[src/rtl/alu_arbiter.sv]
// Two-port arbiter and sequencer for the shared single-cycle ALU, with an ID-tagged response bus.
// Latency: handshake in N, alu_en in N+1, alu_done expected in N+2, resp_valid in N+3. Next accept is in N+4 at the earliest.
// Backpressure: req_ready is high only in IDLE, so one operation is outstanding at a time. Responses cannot be stalled.
//
// Ports:
//   clk, rst                  clock and synchronous active-high reset
//   req_valid/req_ready       per-port request handshake (bit i = port i)
//   req{0,1}_op/_a/_b         opcode and operands, latched on handshake
//   resp_*                    one-cycle response strobe plus persistent captured data
//   busy                      controller is not in IDLE
//   alu_en/control/srcA/srcB  drive to the ALU (one-cycle enable pulse)
//   alu_result/hi/lo/overflow/done/zero  ALU outputs and status
module alu_arbiter #(
  parameter bit RR_EN   = 1'b1,
  parameter int TIMEOUT = 8
) (
  input  logic        clk,
  input  logic        rst,
  input  logic [1:0]  req_valid,
  output logic [1:0]  req_ready,
  input  logic [3:0]  req0_op,
  input  logic [31:0] req0_a,
  input  logic [31:0] req0_b,
  input  logic [3:0]  req1_op,
  input  logic [31:0] req1_a,
  input  logic [31:0] req1_b,
  output logic        resp_valid,
  output logic        resp_id,
  output logic [31:0] resp_result,
  output logic [31:0] resp_hi,
  output logic [31:0] resp_lo,
  output logic        resp_ovf,
  output logic        resp_zero,
  output logic        resp_err,
  output logic        busy,
  output logic        alu_en,
  output logic [3:0]  alu_control,
  output logic [31:0] alu_srcA,
  output logic [31:0] alu_srcB,
  input  logic [31:0] alu_result,
  input  logic [31:0] alu_hi,
  input  logic [31:0] alu_lo,
  input  logic        alu_overflow,
  input  logic        alu_done,
  input  logic        alu_zero
);

  typedef enum logic [1:0] {IDLE, ISSUE, WAIT, RESP} state_t;

  // Last WAIT cycle index; WAIT lasts at most TIMEOUT cycles.
  localparam logic [7:0] WD_LAST = 8'(TIMEOUT - 1);

  state_t      state_q;
  state_t      state_d;
  logic        last_grant;
  logic        sel_vld;
  logic        sel_id;
  logic        hs;
  logic        cap_done;
  logic        cap_to;
  logic [7:0]  wd_cnt;
  logic [3:0]  op_q;
  logic [31:0] a_q;
  logic [31:0] b_q;
  logic        id_q;

  // Port selection. On contention, round-robin picks the port that was not
  // granted last; fixed priority always favours port 0.
  always_comb begin
    sel_vld = |req_valid;
    sel_id  = 1'b0;
    case (req_valid)
      2'b10:   sel_id = 1'b1;
      2'b11:   sel_id = RR_EN ? ~last_grant : 1'b0;
      default: sel_id = 1'b0;
    endcase
  end

  assign req_ready = (state_q == IDLE && sel_vld) ? (sel_id ? 2'b10 : 2'b01) : 2'b00;
  assign hs        = |(req_valid & req_ready);

  // Next-state logic. alu_done takes precedence over watchdog expiry in the
  // same cycle, so a late-but-valid result is never discarded.
  always_comb begin
    state_d  = state_q;
    cap_done = 1'b0;
    cap_to   = 1'b0;
    case (state_q)
      IDLE: begin
        if (hs) state_d = ISSUE;
      end
      ISSUE: begin
        state_d = WAIT;
      end
      WAIT: begin
        if (alu_done) begin
          cap_done = 1'b1;
          state_d  = RESP;
        end else if (wd_cnt == WD_LAST) begin
          cap_to  = 1'b1;
          state_d = RESP;
        end
      end
      RESP: begin
        state_d = IDLE;
      end
      default: state_d = IDLE;
    endcase
  end

  always_ff @(posedge clk) begin
    if (rst) begin
      state_q     <= IDLE;
      alu_en      <= 1'b0;
      resp_valid  <= 1'b0;
      resp_id     <= 1'b0;
      resp_result <= '0;
      resp_hi     <= '0;
      resp_lo     <= '0;
      resp_ovf    <= 1'b0;
      resp_zero   <= 1'b0;
      resp_err    <= 1'b0;
      op_q        <= '0;
      a_q         <= '0;
      b_q         <= '0;
      id_q        <= 1'b0;
      last_grant  <= 1'b1;
      wd_cnt      <= '0;
    end else begin
      state_q    <= state_d;
      // Both strobes are decoded from the next state so they are clean
      // register outputs aligned with ISSUE and RESP respectively.
      alu_en     <= (state_d == ISSUE);
      resp_valid <= (state_d == RESP);

      // Requester inputs may change right after the handshake; only the
      // latched copy drives the ALU.
      if (hs) begin
        op_q       <= sel_id ? req1_op : req0_op;
        a_q        <= sel_id ? req1_a  : req0_a;
        b_q        <= sel_id ? req1_b  : req0_b;
        id_q       <= sel_id;
        last_grant <= sel_id;
      end

      if (state_q == ISSUE) begin
        wd_cnt <= '0;
      end else if (state_q == WAIT) begin
        wd_cnt <= wd_cnt + 8'd1;
      end

      if (cap_done) begin
        resp_result <= alu_result;
        resp_hi     <= alu_hi;
        resp_lo     <= alu_lo;
        resp_ovf    <= alu_overflow;
        resp_zero   <= alu_zero;
        resp_err    <= 1'b0;
      end else if (cap_to) begin
        resp_result <= '0;
        resp_hi     <= '0;
        resp_lo     <= '0;
        resp_ovf    <= 1'b0;
        resp_zero   <= 1'b0;
        resp_err    <= 1'b1;
      end

      if (state_d == RESP) resp_id <= id_q;
    end
  end

  assign busy        = (state_q != IDLE);
  assign alu_control = op_q;
  assign alu_srcA    = a_q;
  assign alu_srcB    = b_q;

endmodule

[config.mk]
export PLATFORM = ihp-sg13g2
export DESIGN_NAME = alu_arbiter
export DESIGN_NICKNAME = d
export VERILOG_FILES = /design/src/rtl/alu_arbiter.sv
export SDC_FILE = /design/constraint.sdc
export NUM_CORES = 1
export LEC_CHECK = 0
export ABC_AREA = 1
export BUFFER_PORTS_ARGS = -buffer_cell sg13g2_buf_2
export CAP_MARGIN = 15
export CORE_MARGIN = 22
export CORE_UTILIZATION = 49
export CTS_CLUSTER_SIZE = 7
export DETAILED_ROUTE_END_ITERATION = 16
export PLACE_DENSITY = 0.93
export SYNTH_ARGS = -nofsm -noshare
export SYNTH_HDL_FRONTEND = slang
export SYNTH_SLANG_ARGS = --single-unit
[constraint.sdc]
create_clock -name clk -period 1.15 [get_ports clk]
set_input_delay 0.1725 -clock clk [delete_from_list [all_inputs] [get_ports clk]]
set_output_delay 0.1725 -clock clk [all_outputs]
set_load 0.1 [all_outputs]
## Word-level counts from Yosys, hierarchy flattened

Index checks and enable logic that the tools add are counted.

- Multiplexer cells: 22
- Reductions and logical operators: 8
- Eq/ne operators: 8
- $add $sub $neg: 1
- Bitwise gates (word level): 2

Operators with widths:

| cell | number |
|---|---|
| 32-bit two-way mux | 6 |
| 2-bit equality test (second input constant) | 5 |
| 2-bit two-way mux | 5 |
| 8-bit by 1-bit adder with 8-bit output (second input constant) | 1 |
| 8-bit by 3-bit equality test with 1-bit output (second input constant) | 1 |
| 1-bit two-way mux | 8 |
| 2-bit one-hot mux with 4 select lines | 1 |
| 2-bit OR reduction | 4 |
| 2-bit by 1-bit equality test with 1-bit output (second input constant) | 2 |
| 4-bit two-way mux | 1 |
| 2-bit nonzero test | 2 |
| 2-bit bitwise AND | 1 |
| 2-bit zero test | 1 |
| 1-bit one-hot mux with 2 select lines | 1 |
| 1-bit logical AND | 1 |
| 1-bit inverter | 1 |

- Word-level logic and storage cells: 57
- Input bits: 239
- Output and inout bits: 173
- Flip-flop bits (word level): 182

## Logic depth before layout (Yosys ltp)

Gate-level depths: netlist of the first run.

- Depth after elaboration: 9
- Gate-level depth with buffers: 10
- Mapped depth without buffers: 8

## Worst setup path before layout of the first run

Ideal clock, no wire load.

- Kind: register to register
- Start point: reg state_q[0]
- End point: reg a_q[19], in the netlist alu_srcA[19]
- Stages on the path, launching flop included: 8
- Setup time: 0.126 ns
- Clock period less this slack: 1.258 ns
- Slack: -0.108 ns
- Data arrival time: 1.132 ns
- Cells stage by stage: dfrbpq_1 nor2_2 inv_1 nor2_2 buf_2 buf_4 nand2_1 a21oi_1

- Word-level cells in the longest chain between the ends: 5

Ends and longest elaborated chain:

| what | line | source |
|---|---|---|
| start: declaration | 53 | `state_t state_q;` |
| start signal: assignment | 130 | `state_q <= state_d;` |
| 2-bit zero test | 79 | `assign req_ready = (state_q == IDLE && sel_vld) ? (sel_id ? 2'b10 : 2'b01) : 2'b00;` |
| 1-bit logical AND | 79 |  |
| 2-bit two-way mux | 79 |  |
| via req_ready[1] | 20 | `output logic [1:0] req_ready,` |
| 2-bit bitwise AND | 80 | `assign hs = \|(req_valid & req_ready);` |
| 2-bit OR reduction | 80 |  |
| end signal: assignment | 140 | `a_q <= sel_id ? req1_a : req0_a;` |
| end: declaration | 63 | `logic [31:0] a_q;` |

The timed path passes the listed nets, and every way through them passes these cells.
A chain may end at the register's enable or synchronous reset.

## Final worst setup path of the first run

- Start point: reg state_q[1]
- End point: reg a_q[2], in the netlist alu_srcA[2]

- Word-level cells in the longest chain between the ends: 5

Ends and longest elaborated chain:

| what | line |
|---|---|
| 2-bit zero test | 79 |
| 1-bit logical AND | 79 |
| 2-bit two-way mux | 79 |
| 2-bit bitwise AND | 80 |
| 2-bit OR reduction | 80 |

No other way between the ends.

==> results of run 1 <==
## state kept, by name (all words and copies together), names as in the netlist
| signal | count |
|---|---|
| alu_en | 1 |
| resp_result | 32 |
| last_grant | 1 |
| resp_lo | 32 |
| wd_cnt | 8 |
| resp_valid | 1 |
| alu_srcB | 32 |
| id_q | 1 |
| resp_id | 1 |
| alu_srcA | 32 |
| resp_hi | 32 |
| state_q | 2 |
| resp_err | 1 |
| resp_zero | 1 |
| resp_ovf | 1 |
| alu_control | 4 |
## cell type report
cell class	count	area, um^2
Inverter	14	88.91
Clock inverter	10	54.43
Fill cell	673	2613
Timing Repair Buffer	741	9936
Clock buffer	49	1504
Sequential cell	182	8920
Antenna cell	1	5.443
Tie cell	182	1321
Multi-Input combinational cell	561	5939
## layer usage
layer | track usage | vias to the layer above | wire (um)
Metal5 | 0 | - | 37
Metal4 | 0.03928 | 16 | 13040
Metal3 | 0.1909 | 1181 | 24110
Metal2 | 0.4478 | 5584 | 36310
Metal1 | - | 4560 | -
## per-stage QoR
| stage | hold slack [ns] | util | std cells |
|---|---|---|---|
| after floorplan | 0.2799 | - | 1001 |
| after global placement | 0.2846 | 0.6768 | 1467 |
| after detailed placement | 0.2893 | 0.6768 | 1467 |
| after CTS | 0.001357 | 0.8214 | 1696 |
| after global routing | 0.008928 | 0.9140 | 1740 |
| final | 0.02104 | 0.9140 | 1740 |
## power groups by stage
| stage | Clock [uW] | Combinational [uW] | Sequential [uW] |
|---|---|---|---|
| 2_1_floorplan | 0 | 891 | 10600 |
| 3_3_place_gp | 0 | 3120 | 9310 |
| 3_5_place_dp | 0 | 3180 | 9320 |
| 4_1_cts | 6270 | 3640 | 9250 |
| 5_1_grt | 6800 | 4880 | 9320 |
| 6_report | 6590 | 4750 | 9310 |
## what timing repair did
item / CTS / global route
endpoints found under the hold margin: 155 / 6
setup endpoints to repair: 29 / 171
resized for setup: 29 / 321
setup buffers: 11 / 42
pin swaps: 7 / 43
hold buffers: 159 / 6
## worst max path at each step
stage	start	to	slack [ns]
6_report	state_q[1]$_SDFF_PP0_	alu_srcA[2]$_SDFFE_PP0P_	-0.34
5_1_grt	state_q[1]$_SDFF_PP0_	alu_srcA[2]$_SDFFE_PP0P_	-0.40
4_1_cts	state_q[1]$_SDFF_PP0_	req_ready[0]	-0.11
3_5_place_dp	state_q[0]$_SDFF_PP0_	resp_hi[4]$_SDFFE_PP0P_	-0.03
3_3_place_gp	state_q[0]$_SDFF_PP0_	resp_hi[4]$_SDFFE_PP0P_	0.04
2_1_floorplan	state_q[0]$_SDFF_PP0_	alu_srcA[19]$_SDFFE_PP0P_	0.03
## worst reg2reg max path, delay by kind of cell (launching register included)
family / cells / stage delay, ns
compound gates: 3 / 0.37
flops: 1 / 0.20
simple gates: 2 / 0.17
buf+inv: 7 / 0.58
## Yosys cell counts
library cell / count / area [um^2]
sg13g2_nor2b_2: 2 / 25.40
sg13g2_inv_2: 2 / 14.52
sg13g2_buf_4: 5 / 72.58
sg13g2_buf_8: 6 / 141.5
sg13g2_nor2_2: 4 / 43.55
sg13g2_a22oi_1: 65 / 705.2
sg13g2_nand2b_1: 9 / 81.65
sg13g2_nor3_2: 1 / 16.33
sg13g2_a21oi_2: 1 / 14.52
sg13g2_buf_1: 28 / 203.2
sg13g2_nand2_2: 94 / 1023
sg13g2_tiehi: 1 / 7.258
sg13g2_nand2_1: 184 / 1335
sg13g2_nor2b_1: 2 / 18.14
sg13g2_nor3_1: 7 / 63.50
sg13g2_a21oi_1: 170 / 1542
sg13g2_inv_4: 1 / 10.89
sg13g2_dfrbpq_1: 182 / 8916
sg13g2_o21ai_1: 2 / 18.14
sg13g2_inv_1: 11 / 59.88
sg13g2_nand3_1: 6 / 54.43
sg13g2_nor2_1: 13 / 94.35
sg13g2_buf_2: 13 / 117.9
sg13g2_buf_16: 10 / 453.6
sg13g2_nand3b_1: 1 / 12.70
## cells by family after synthesis
family | count (synthesis)
buffers and inverters | 76
other | 1
AO/OA/AOI/OAI | 238
AND/OR/NAND/NOR | 323
flip-flops | 182
==> results.txt, run 1 <==
----------------------------------------------------
[CTS]
  Clock transition at the register clock pins on the worst setup and hold paths after CTS ... 0.04 ns
  Maximum buffer depth of the clock tree ... 3
  CTS Root Buffer Type ... sg13g2_buf_8
  Deepest level of the CTS H-tree ... 5
  CTS sink count ... 182
  Source-to-sink clock delay at the later pin of the worst-skew pair ... 0.38 ns
  Clock buffers created by TritonCTS ... 49
  TritonCTS clock tree ... built

[Power]
  Power per cell area ... 743.3 mW/mm^2
  Leakage power figure ... 0.5264 uW
  Clk network pwr share ... 0.319
  Net Switching ... 5520 uW
  Worst VDD drop ... 19.68 mV
  Tot Pwr ... 20,640 uW
  Total internal power ... 15,120 uW
  Switching part of the total power ... 0.2674
  Part of the power in registers ... 0.451
  Combinational share of power ... 0.230

[Worst setup path]
  Startpoint of the most critical register-to-register path ... state_q[1]$_SDFF_PP0_
  Category of the worst setup path capture point ... register
  Cell type group with the largest total delay on the critical path ... buffers and inverters
  Max incr delay on CP ... 0.21 ns
  R2r endpoint ... alu_srcA[2]$_SDFFE_PP0P_
  Total number of cells along the worst setup path ... 12
  Critical Path RT ... 1.35 ns
  Reg-to-reg setup timing slack ... -0.34 ns
  Cell breakdown of the critical path ... nor2_2 -> o21ai_1 -> buf_1 -> nor2_2 -> buf_8 -> buf_8 -> buf_8 -> buf_16 -> buf_16 -> buf_16 -> a22oi_1 -> a21oi_1
  Setup Crit Path Kind ... reg2reg
  CP max-delay cell ... sg13g2_a21oi_1
  R2r worst-path depth ... 12
  Buffering stage count on the worst path with inverters included ... 7
  Signal arrival time at the worst endpoint ... 1.69 ns
  Maximum fanout along the worst path ... 8
  Crit start category ... register

[Logic synthesis]
  Largest family of logic cells by synthesized area ... simple AND/OR/NAND/NOR gates
  Number of warnings issued by yosys ... 1
  Mapped Avg Cell Area ... 18.35 um^2
  Post-synthesis cell type count ... 25
  Area fraction in compound gates after synthesis ... 0.1515
  Fraction of the yosys area taken by sequential cells ... 0.5926
  XOR/XNOR Fraction of Synth Area ... 0
  Mux share of post-synthesis cell area ... 0
  Post-synthesis simple-gate area fraction ... 0.1840
  Number of register bits inferred by synthesis ... 182
  Mapped cell area ... 0.01505 mm^2
  Count of mapped cells out of synthesis ... 820

[STA]
  Pins over their fanout limit ... 1
  Worst slew pin tran ... 0.3006 ns
  Setup repair after global routing missed its margin ... true
  Pins Over Slew Limit ... 0
  Post-route clock skew ... 0.01085 ns
  Number of failing hold endpoints at the final stage ... 0
  Share of the clock period used by the worst path ... 1.294
  Post-layout minimum cycle time ... 1.488 ns
  Final worst setup slack ... -0.3380 ns
  Number of failing setup endpoints in the final timing report ... 164
  Worst slew margin ... 0.8801
  Highest attainable clock frequency ... 672.0 MHz
  Final sum of negative setup slack ... -15.37 ns

[Finish]
  Nets@finish ... 1,970
  Most common library cell in the layout ignoring fill and taps ... sg13g2_buf_2
  Share of post-route cells with drive strength above 1 ... 0.4899
  Layout area overhead ... 84.52%
  Post-Layout Inst Area ... 0.02777 mm^2
  Most used cells in the layout excluding fill and tap cells ... 426 x sg13g2_buf_2, 182 x sg13g2_tiehi, 180 x sg13g2_dfrbpq_1

[Drt]
  Total vias in the final route ... 11,340
  Final WL ... 73,500 um
  Final routed DRC violation total ... 0
  First-pass iteration count of the detailed router ... 5
  Remaining number of nets flagged by the antenna check after routing ... 0
  Routed vias/inst ... 6.518
  Violation count after the first detailed-routing iteration ... 1,217
  Mean routed wirelength per cell ... 42.24 um

[Floorplanning]
  Core outline area ... 0.03038 mm^2
  Die X-Extent ... 219.2 um
  Number of tap instances ... 0
  Row count ... 46
  Full die area ... 0.04807 mm^2
  Die extent in y ... 219.2 um
  Number of primary I/O pins ... 412
  Effective utilization at floorplan ... 0.4953

[Status]
  Violated checks ... max-fanout violations, negative setup slack
  Run status ... complete, but fails checks

[Place]
  DP Area ... 0.02056 mm^2
  Total half-perimeter wirelength after legalization and detailed placement ... 36,680 um
  Final GP Congestion ... 0.6378
  Number of port buffers ... 411
  Worst slack at placement ... -0.03335 ns

[Flow run]
  Max-Cap Viols ... 0

[Global routing]
  Total routing resource utilization after global routing ... 0.1607
  First-pass GRT wire length ... 83,750 um
  Largest net degree at the start of global routing ... 17
  Number of antenna violations at the first check in global routing ... 1
  Vias in the first global route ... 9,853
  Total global routing overflow ... 0

[Min path]
  WHS Path Cells ... 3
  Capture endpoint of the worst hold path ... alu_srcB[25]$_SDFFE_PP0P_
  Classification of the worst-slack hold path ... in2reg
  Hold path startpoint ... req0_b[25]

----------------------------------------------------
Power figures use the tool's default switching activity.
==> inputs of run 2 (changes only) <==
Settings changed: BUFFER_PORTS_ARGS -buffer_cell sg13g2_buf_2 to -buffer_cell sg13g2_buf_4, SLEW_MARGIN set to 5.
==> results.txt, run 2 <==
----------------------------------------------------
[Logic synthesis]
  Fraction of the yosys area taken by sequential cells ... 0.5926
  XOR/XNOR Fraction of Synth Area ... 0
  Mux share of post-synthesis cell area ... 0
  Number of warnings issued by yosys ... 1
  Area fraction in compound gates after synthesis ... 0.1515
  Area fraction of the dominant cell type after synthesis ... 0.5926
  Cell types with the largest area share after synthesis ... sg13g2_dfrbpq_1 59%, sg13g2_a21oi_1 10%, sg13g2_nand2_1 8.9%
  Number of register bits inferred by synthesis ... 182
  Mapped cell area ... 0.01505 mm^2
  Largest family of logic cells by synthesized area ... simple AND/OR/NAND/NOR gates
  Most common flop cell mapped by yosys ... sg13g2_dfrbpq_1
  Most numerous cell types in the synthesized netlist ... 184 x sg13g2_nand2_1, 182 x sg13g2_dfrbpq_1, 170 x sg13g2_a21oi_1
  Post-synthesis cell type count ... 25
  Cell with the most instances after synthesis ... sg13g2_nand2_1
  Post-synthesis simple-gate area fraction ... 0.1840
  Mapped Avg Cell Area ... 18.35 um^2
  Count of mapped cells out of synthesis ... 820
  Cell taking the most area after synthesis ... sg13g2_dfrbpq_1

[Floorplanning]
  Row count ... 46
  Die extent in y ... 219.2 um
  Die X-Extent ... 219.2 um
  Effective utilization at floorplan ... 0.4953
  Number of primary I/O pins ... 412

[CTS]
  Maximum buffer depth of the clock tree ... 3
  CTS Root Buffer Type ... sg13g2_buf_8
  CTS sink count ... 182
  Deepest level of the CTS H-tree ... 5
  Clock buffers created by TritonCTS ... 49

[Global routing]
  Largest net degree at the start of global routing ... 17
  Number of antenna violations at the first check in global routing ... 0

[STA]
  Worst-path endpoint category ... output port
  Worst setup endpoint GRT ... req_ready[0]

[Status]
  Run status ... stopped before the end
  Stage reached ... 5_1_grt
  Err ... [ERROR DPL-0033] detailed placement checks failed during check placement.

[Place]
  Number of port buffers ... 411
  Worst slack at placement ... -0.1011 ns
  Final GP Congestion ... 0.6333
  Total half-perimeter wirelength after legalization and detailed placement ... 39,520 um
  Number of cells after detailed placement ... 1,472

----------------------------------------------------
-- run 2: cell counts after synthesis --
Identical to the previous run, type by type.
-- run 2: kinds of logic after synthesis --
kind of cell	after synthesis
AO/OA/AOI/OAI	238
flip-flops	182
buffers and inverters	76
AND/OR/NAND/NOR	323
other	1
-- run 2: through the flow --
step                      cell area, um^2  hold WS [ns]
after detailed placement            22690        0.2893
after CTS                           27080     0.0001175
after global placement              22690        0.2851
after floorplan                     16360        0.2799
-- run 2: timing repair --
item,in CTS
hold buffers,154
resized for setup,33
endpoints found under the hold margin,148
setup buffers,11
pin swaps,5
endpoints found under the setup margin,88
==> inputs of run 3 (changes only) <==
Settings changed: CORE_UTILIZATION 49 to 35, CTS_CLUSTER_SIZE 7 to not set, PLACE_DENSITY 0.93 to not set, PLACE_DENSITY_LB_ADDON set to 0.15.
==> results.txt, run 3 (same netlist as run 1, synthesis figures left out) <==
----------------------------------------------------
[Finish]
  Most common library cell in the layout ignoring fill and taps ... sg13g2_buf_4
  Nets@finish ... 2,003
  Most used cells in the layout excluding fill and tap cells ... 418 x sg13g2_buf_4, 206 x sg13g2_dlygate4sd3_1, 182 x sg13g2_tiehi
  Layout area overhead ... 96.25%
  N_diodes ... 0
  Share of post-route cells with drive strength above 1 ... 0.4379
  Total of fill cells in the finished design ... 1,846

[Place]
  Number of port buffers ... 411
  Total half-perimeter wirelength after legalization and detailed placement ... 37,280 um
  Final GP Congestion ... 0.5860
  Worst slack at placement ... 0.01011 ns

[Power]
  Power per cell area ... 677.5 mW/mm^2
  Leakage power figure ... 1.131 uW
  Worst VDD drop ... 17.61 mV

[Worst setup path]
  Crit start category ... register
  R2r endpoint ... alu_srcA[7]$_SDFFE_PP0P_
  Signal arrival time at the worst endpoint ... 1.10 ns
  Startpoint of the most critical register-to-register path ... state_q[0]$_SDFF_PP0_
  Reg-to-reg setup timing slack ... -0.09 ns
  R2r worst-path depth ... 11
  Setup Crit Path Kind ... reg2out
  Worst setup path start ... state_q[0]$_SDFF_PP0_
  Category of the worst setup path capture point ... output port
  Critical Path RT ... 0.98 ns
  Maximum fanout along the worst path ... 2

[Global routing]
  Total global routing overflow ... 0
  Vias in the first global route ... 9,428
  Number of antenna violations at the first check in global routing ... 0
  Largest net degree at the start of global routing ... 17
  First-pass GRT wire length ... 72,630 um
  Total routing resource utilization after global routing ... 0.1038

[Drt]
  Routed vias/inst ... 5.130
  Mean routed wirelength per cell ... 29.01 um
  Remaining number of nets flagged by the antenna check after routing ... 0
  Final routed DRC violation total ... 0
  Total vias in the final route ... 9,091
  Final WL ... 51,400 um
  Wire length on Metal4 ... 2287 um
  Routed Metal3 length ... 20,630 um
  Wire length the detailed router placed on Metal2 ... 28,480 um
  First-pass iteration count of the detailed router ... 4
  Violation count after the first detailed-routing iteration ... 614

[Min path]
  Classification of the worst-slack hold path ... in2reg
  WHS Path Cells ... 3
  Hold path startpoint ... req1_a[29]
  Capture endpoint of the worst hold path ... alu_srcA[29]$_SDFFE_PP0P_

[Floorplanning]
  Core outline area ... 0.04223 mm^2
  Row count ... 54
  Number of primary I/O pins ... 412
  Full die area ... 0.06318 mm^2
  Number of tap instances ... 0
  Die extent in y ... 251.4 um
  Die X-Extent ... 251.4 um
  Effective utilization at floorplan ... 0.3564

[STA]
  Pins Over Slew Limit ... 0
  Post-route clock skew ... 0.005883 ns
  Worst slew pin tran ... 0.2389 ns
  Final worst setup slack ... -0.1227 ns
  Highest attainable clock frequency ... 785.7 MHz
  Pins over their fanout limit ... 1
  Number of failing hold endpoints at the final stage ... 0
  Post-layout minimum cycle time ... 1.273 ns
  Fin Hold WS ... 0.02402 ns
  Share of the clock period used by the worst path ... 1.107
  Setup repair after global routing missed its margin ... true
  Worst slew margin ... 0.9047
  Number of failing setup endpoints in the final timing report ... 137

[CTS]
  Clock buffers created by TritonCTS ... 49
  TritonCTS clock tree ... built
  Source-to-sink clock delay at the later pin of the worst-skew pair ... 0.37 ns
  Maximum buffer depth of the clock tree ... 3
  Deepest level of the CTS H-tree ... 5
  CTS sink count ... 182
  Clock transition at the register clock pins on the worst setup and hold paths after CTS ... 0.03 ns
  CTS Root Buffer Type ... sg13g2_buf_8

[Status]
  Run status ... complete, but fails checks
  Violated checks ... max-fanout violations, negative setup slack

[Flow run]
  Max-Cap Viols ... 0

----------------------------------------------------
## run 3: worst max-delay path by stage
stage | to | slack, ns | cells past startpoint
detailed placement | alu_srcA[14]$_SDFFE_PP0P_ | 0.01 | 7
CTS | req_ready[0] | -0.18 | 7
floorplan | alu_srcA[19]$_SDFFE_PP0P_ | 0.03 | 7
global placement | alu_srcA[8]$_SDFFE_PP0P_ | 0.01 | 8
finish | req_ready[0] | -0.12 | 7
global route | req_ready[0] | -0.21 | 7
## run 3: per-stage QoR
stage	instance area, um^2	total power, uW	setup TNS (ns)	std cells	utilization
floorplan	16360	11490	0	1001	-
global placement	22710	12840	0	1470	0.5378
detailed placement	22710	12850	0	1470	0.5378
CTS	27850	19690	-2.442	1744	0.6596
global route	29530	20600	-17.64	1772	0.6994
finish	29530	20010	-6.595	1772	0.6994
## run 3: worst max-delay path, stage by stage (launching register included)
cell,delay [ns]
sg13g2_dfrbpq_2,0.19
sg13g2_buf_8,0.07
sg13g2_nor2_2,0.07
sg13g2_o21ai_1,0.09
sg13g2_nor2_2,0.08
sg13g2_buf_8,0.09
sg13g2_buf_16,0.07
sg13g2_buf_16,0.08
## run 3: final cells by class
cell class	instances	area (um^2)	area share
tie cells	182	1321	0.04473
multi-input cells	561	5608	0.1899
clock buffers	49	1504	0.05093
clock inverters	10	54.43	0.001843
flip-flops and latches	182	8918	0.3020
repair buffers	774	12040	0.4076
inverters	14	88.91	0.003010
## run 3: power breakdown
part | internal (uW) | switching (uW)
logic | 1960 | 2540
clock network | 4160 | 2090
registers | 9100 | 166
## run 3: what timing repair did
item / in CTS / in global routing
hold endpoints to repair: 161 / 1
pin swaps: 3 / 23
setup buffers: 10 / 30
gates resized for setup: 26 / 209
endpoints found under the setup margin: 2 / 155
hold buffers: 205 / 1
## run 3: layer usage
| layer | GRT usage | vias to the layer above | part of all wire |
|---|---|---|---|
| Metal2 | 0.2694 | 4210 | 0.55 |
| Metal3 | 0.1520 | 251 | 0.40 |
| Metal5 | 0 | - | 0.000097 |
| Metal1 | - | 4628 | - |
| Metal4 | 0.007714 | 2 | 0.044 |
==> inputs of run 4 (changes only) <==
Settings changed: PLACE_DENSITY_LB_ADDON 0.15 to 0.1.
==> results.txt, run 4 (same netlist as run 1, synthesis figures left out) <==
----------------------------------------------------
[Worst setup path]
  Cell repeated most along the worst path ... sg13g2_buf_8
  Max incr delay on CP ... 0.17 ns
  CP max-delay cell ... sg13g2_dfrbpq_1
  Worst setup path start ... state_q[0]$_SDFF_PP0_
  Critical Path RT ... 1.39 ns
  Startpoint of the most critical register-to-register path ... state_q[0]$_SDFF_PP0_
  Maximum fanout along the worst path ... 8
  Cell breakdown of the critical path ... buf_2 -> nor2_2 -> o21ai_1 -> nor2_2 -> buf_8 -> buf_1 -> buf_8 -> buf_16 -> buf_8 -> nand2_2 -> a21oi_2
  Signal arrival time at the worst endpoint ... 1.47 ns
  Setup Crit Path Kind ... reg2reg
  Crit start category ... register
  Category of the worst setup path capture point ... register

[Min path]
  Classification of the worst-slack hold path ... in2reg
  Hold path startpoint ... req1_b[18]

[Finish]
  Number of non-filler instances in the completed layout ... 1,762
  Total of fill cells in the finished design ... 1,878
  Share of post-route cells with drive strength above 1 ... 0.4285
  Layout area overhead ... 95.95%
  Nets@finish ... 1,993
  Post-Layout Inst Area ... 0.02949 mm^2
  Most used cells in the layout excluding fill and tap cells ... 415 x sg13g2_buf_4, 203 x sg13g2_dlygate4sd3_1, 182 x sg13g2_dfrbpq_1, 182 x sg13g2_tiehi, 164 x sg13g2_nand2_1
  Most common library cell in the layout ignoring fill and taps ... sg13g2_buf_4
  N_diodes ... 0
  Utilization after layout ... 0.6983

[STA]
  Setup repair after global routing missed its margin ... true
  Post-route clock skew ... 0.006915 ns
  Number of failing hold endpoints at the final stage ... 0
  Pins Over Slew Limit ... 0
  Final worst setup slack ... -0.08174 ns
  Share of the clock period used by the worst path ... 1.071
  Worst slew pin tran ... 0.2708 ns
  Worst slew margin ... 0.8920
  Fin Hold WS ... 0.02402 ns
  Pins over their fanout limit ... 1
  Post-layout minimum cycle time ... 1.232 ns
  Number of failing setup endpoints in the final timing report ... 18
  Highest attainable clock frequency ... 811.9 MHz

[Floorplanning]
  Full die area ... 0.06318 mm^2
  Die X-Extent ... 251.4 um
  Effective utilization at floorplan ... 0.3564
  Core outline area ... 0.04223 mm^2
  Die extent in y ... 251.4 um
  Number of primary I/O pins ... 412
  Number of tap instances ... 0
  Row count ... 54

[Global routing]
  Largest net degree at the start of global routing ... 17
  Number of antenna violations at the first check in global routing ... 0
  First-pass GRT wire length ... 71,360 um
  Total global routing overflow ... 0
  Total routing resource utilization after global routing ... 0.1012
  Vias in the first global route ... 9,372

[Drt]
  First-pass iteration count of the detailed router ... 4
  Total vias in the final route ... 8,871
  Final routed DRC violation total ... 0
  Final WL ... 50,090 um
  Routed vias/inst ... 5.035
  Mean routed wirelength per cell ... 28.43 um
  Remaining number of nets flagged by the antenna check after routing ... 0
  Violation count after the first detailed-routing iteration ... 412

[CTS]
  TritonCTS clock tree ... built
  CTS Root Buffer Type ... sg13g2_buf_8
  Maximum buffer depth of the clock tree ... 3
  Deepest level of the CTS H-tree ... 5
  Clock transition at the register clock pins on the worst setup and hold paths after CTS ... 0.03 ns
  CTS sink count ... 182
  Source-to-sink clock delay at the later pin of the worst-skew pair ... 0.37 ns
  Clock buffers created by TritonCTS ... 49

[Power]
  Leakage power figure ... 1.131 uW
  Power per cell area ... 677.6 mW/mm^2
  Worst VDD drop ... 12.95 mV

[Place]
  Number of cells after detailed placement ... 1,473
  Total half-perimeter wirelength after legalization and detailed placement ... 37,030 um
  Number of port buffers ... 411
  Final GP Congestion ... 0.5901
  DP Area ... 0.02262 mm^2

[Flow run]
  Max-Cap Viols ... 0

[Status]
  Run status ... complete, but fails checks
  Violated checks ... max-fanout violations, negative setup slack

----------------------------------------------------
-- run 4: cell types whose count changed in the layout (fill, tap and decap cells not counted), sizes merged --
cell,change
buf,-7
dlygate4sd3,-3
-- run 4: power breakdown --
part	total (uW)	switching (uW)	internal, uW
Combinational	4500	2510	1980
Sequential	9270	164	9100
Clock	6220	2060	4150
-- run 4: critical path, delay by kind of cell, from the launching register on --
kind,cells,cell delay (ns)
AOI/OAI and AO/OA,2,0.16
DFF,1,0.17
and+or+nand+nor,3,0.22
buffers and inverters,6,0.55
-- run 4: final timing paths --
| kind | end | slack (ns) | cells after the start |
|---|---|---|---|
| worst max register to register | alu_srcA[16]$_SDFFE_PP0P_ | -0.08 | 11 |
| worst min-delay path | alu_srcB[18]$_SDFFE_PP0P_ | 0.02 | 3 |
| worst max-delay path | alu_srcA[16]$_SDFFE_PP0P_ | -0.08 | 11 |
| worst min register to register | resp_result[23]$_SDFFE_PP0P_ | 0.30 | 2 |
-- run 4: stage by stage --
step                       TNS (ns)  total power (uW)  setup slack, ns
after floorplan                   0             11490          0.02749
after global placement    -0.001016             12800       -0.0008813
after detailed placement    -0.1266             12820         -0.03512
after CTS                   -0.3889             19600          -0.1234
after global routing         -6.189             20580          -0.1788
final                       -0.7790             19980         -0.08174
-- run 4: metal layers --
layer / routed length, um / global-route usage
Metal2: 27910 / 0.2656
Metal3: 20370 / 0.1471
Metal5: 0 / 0
Metal4: 1806 / 0.005961
-- run 4: area by class of cell --
class,instances,area [um^2],share of cell area
inverters,14,87.09,0.002953
clock buffers,49,1504,0.05101
tie cells,182,1321,0.04479
multi-input cells,561,5545,0.1880
clock inverters,10,54.43,0.001846
flip-flops and latches,182,8916,0.3024
repair buffers,764,12060,0.4090
-- run 4: timing repair --
item                                   in CTS  in global routing
setup buffers                               9                 20
pin swaps                                   3                 17
endpoints found under the hold margin     164                  1
hold buffers                              202                  1
resized for setup                          29                200
setup endpoints to repair                  27                167
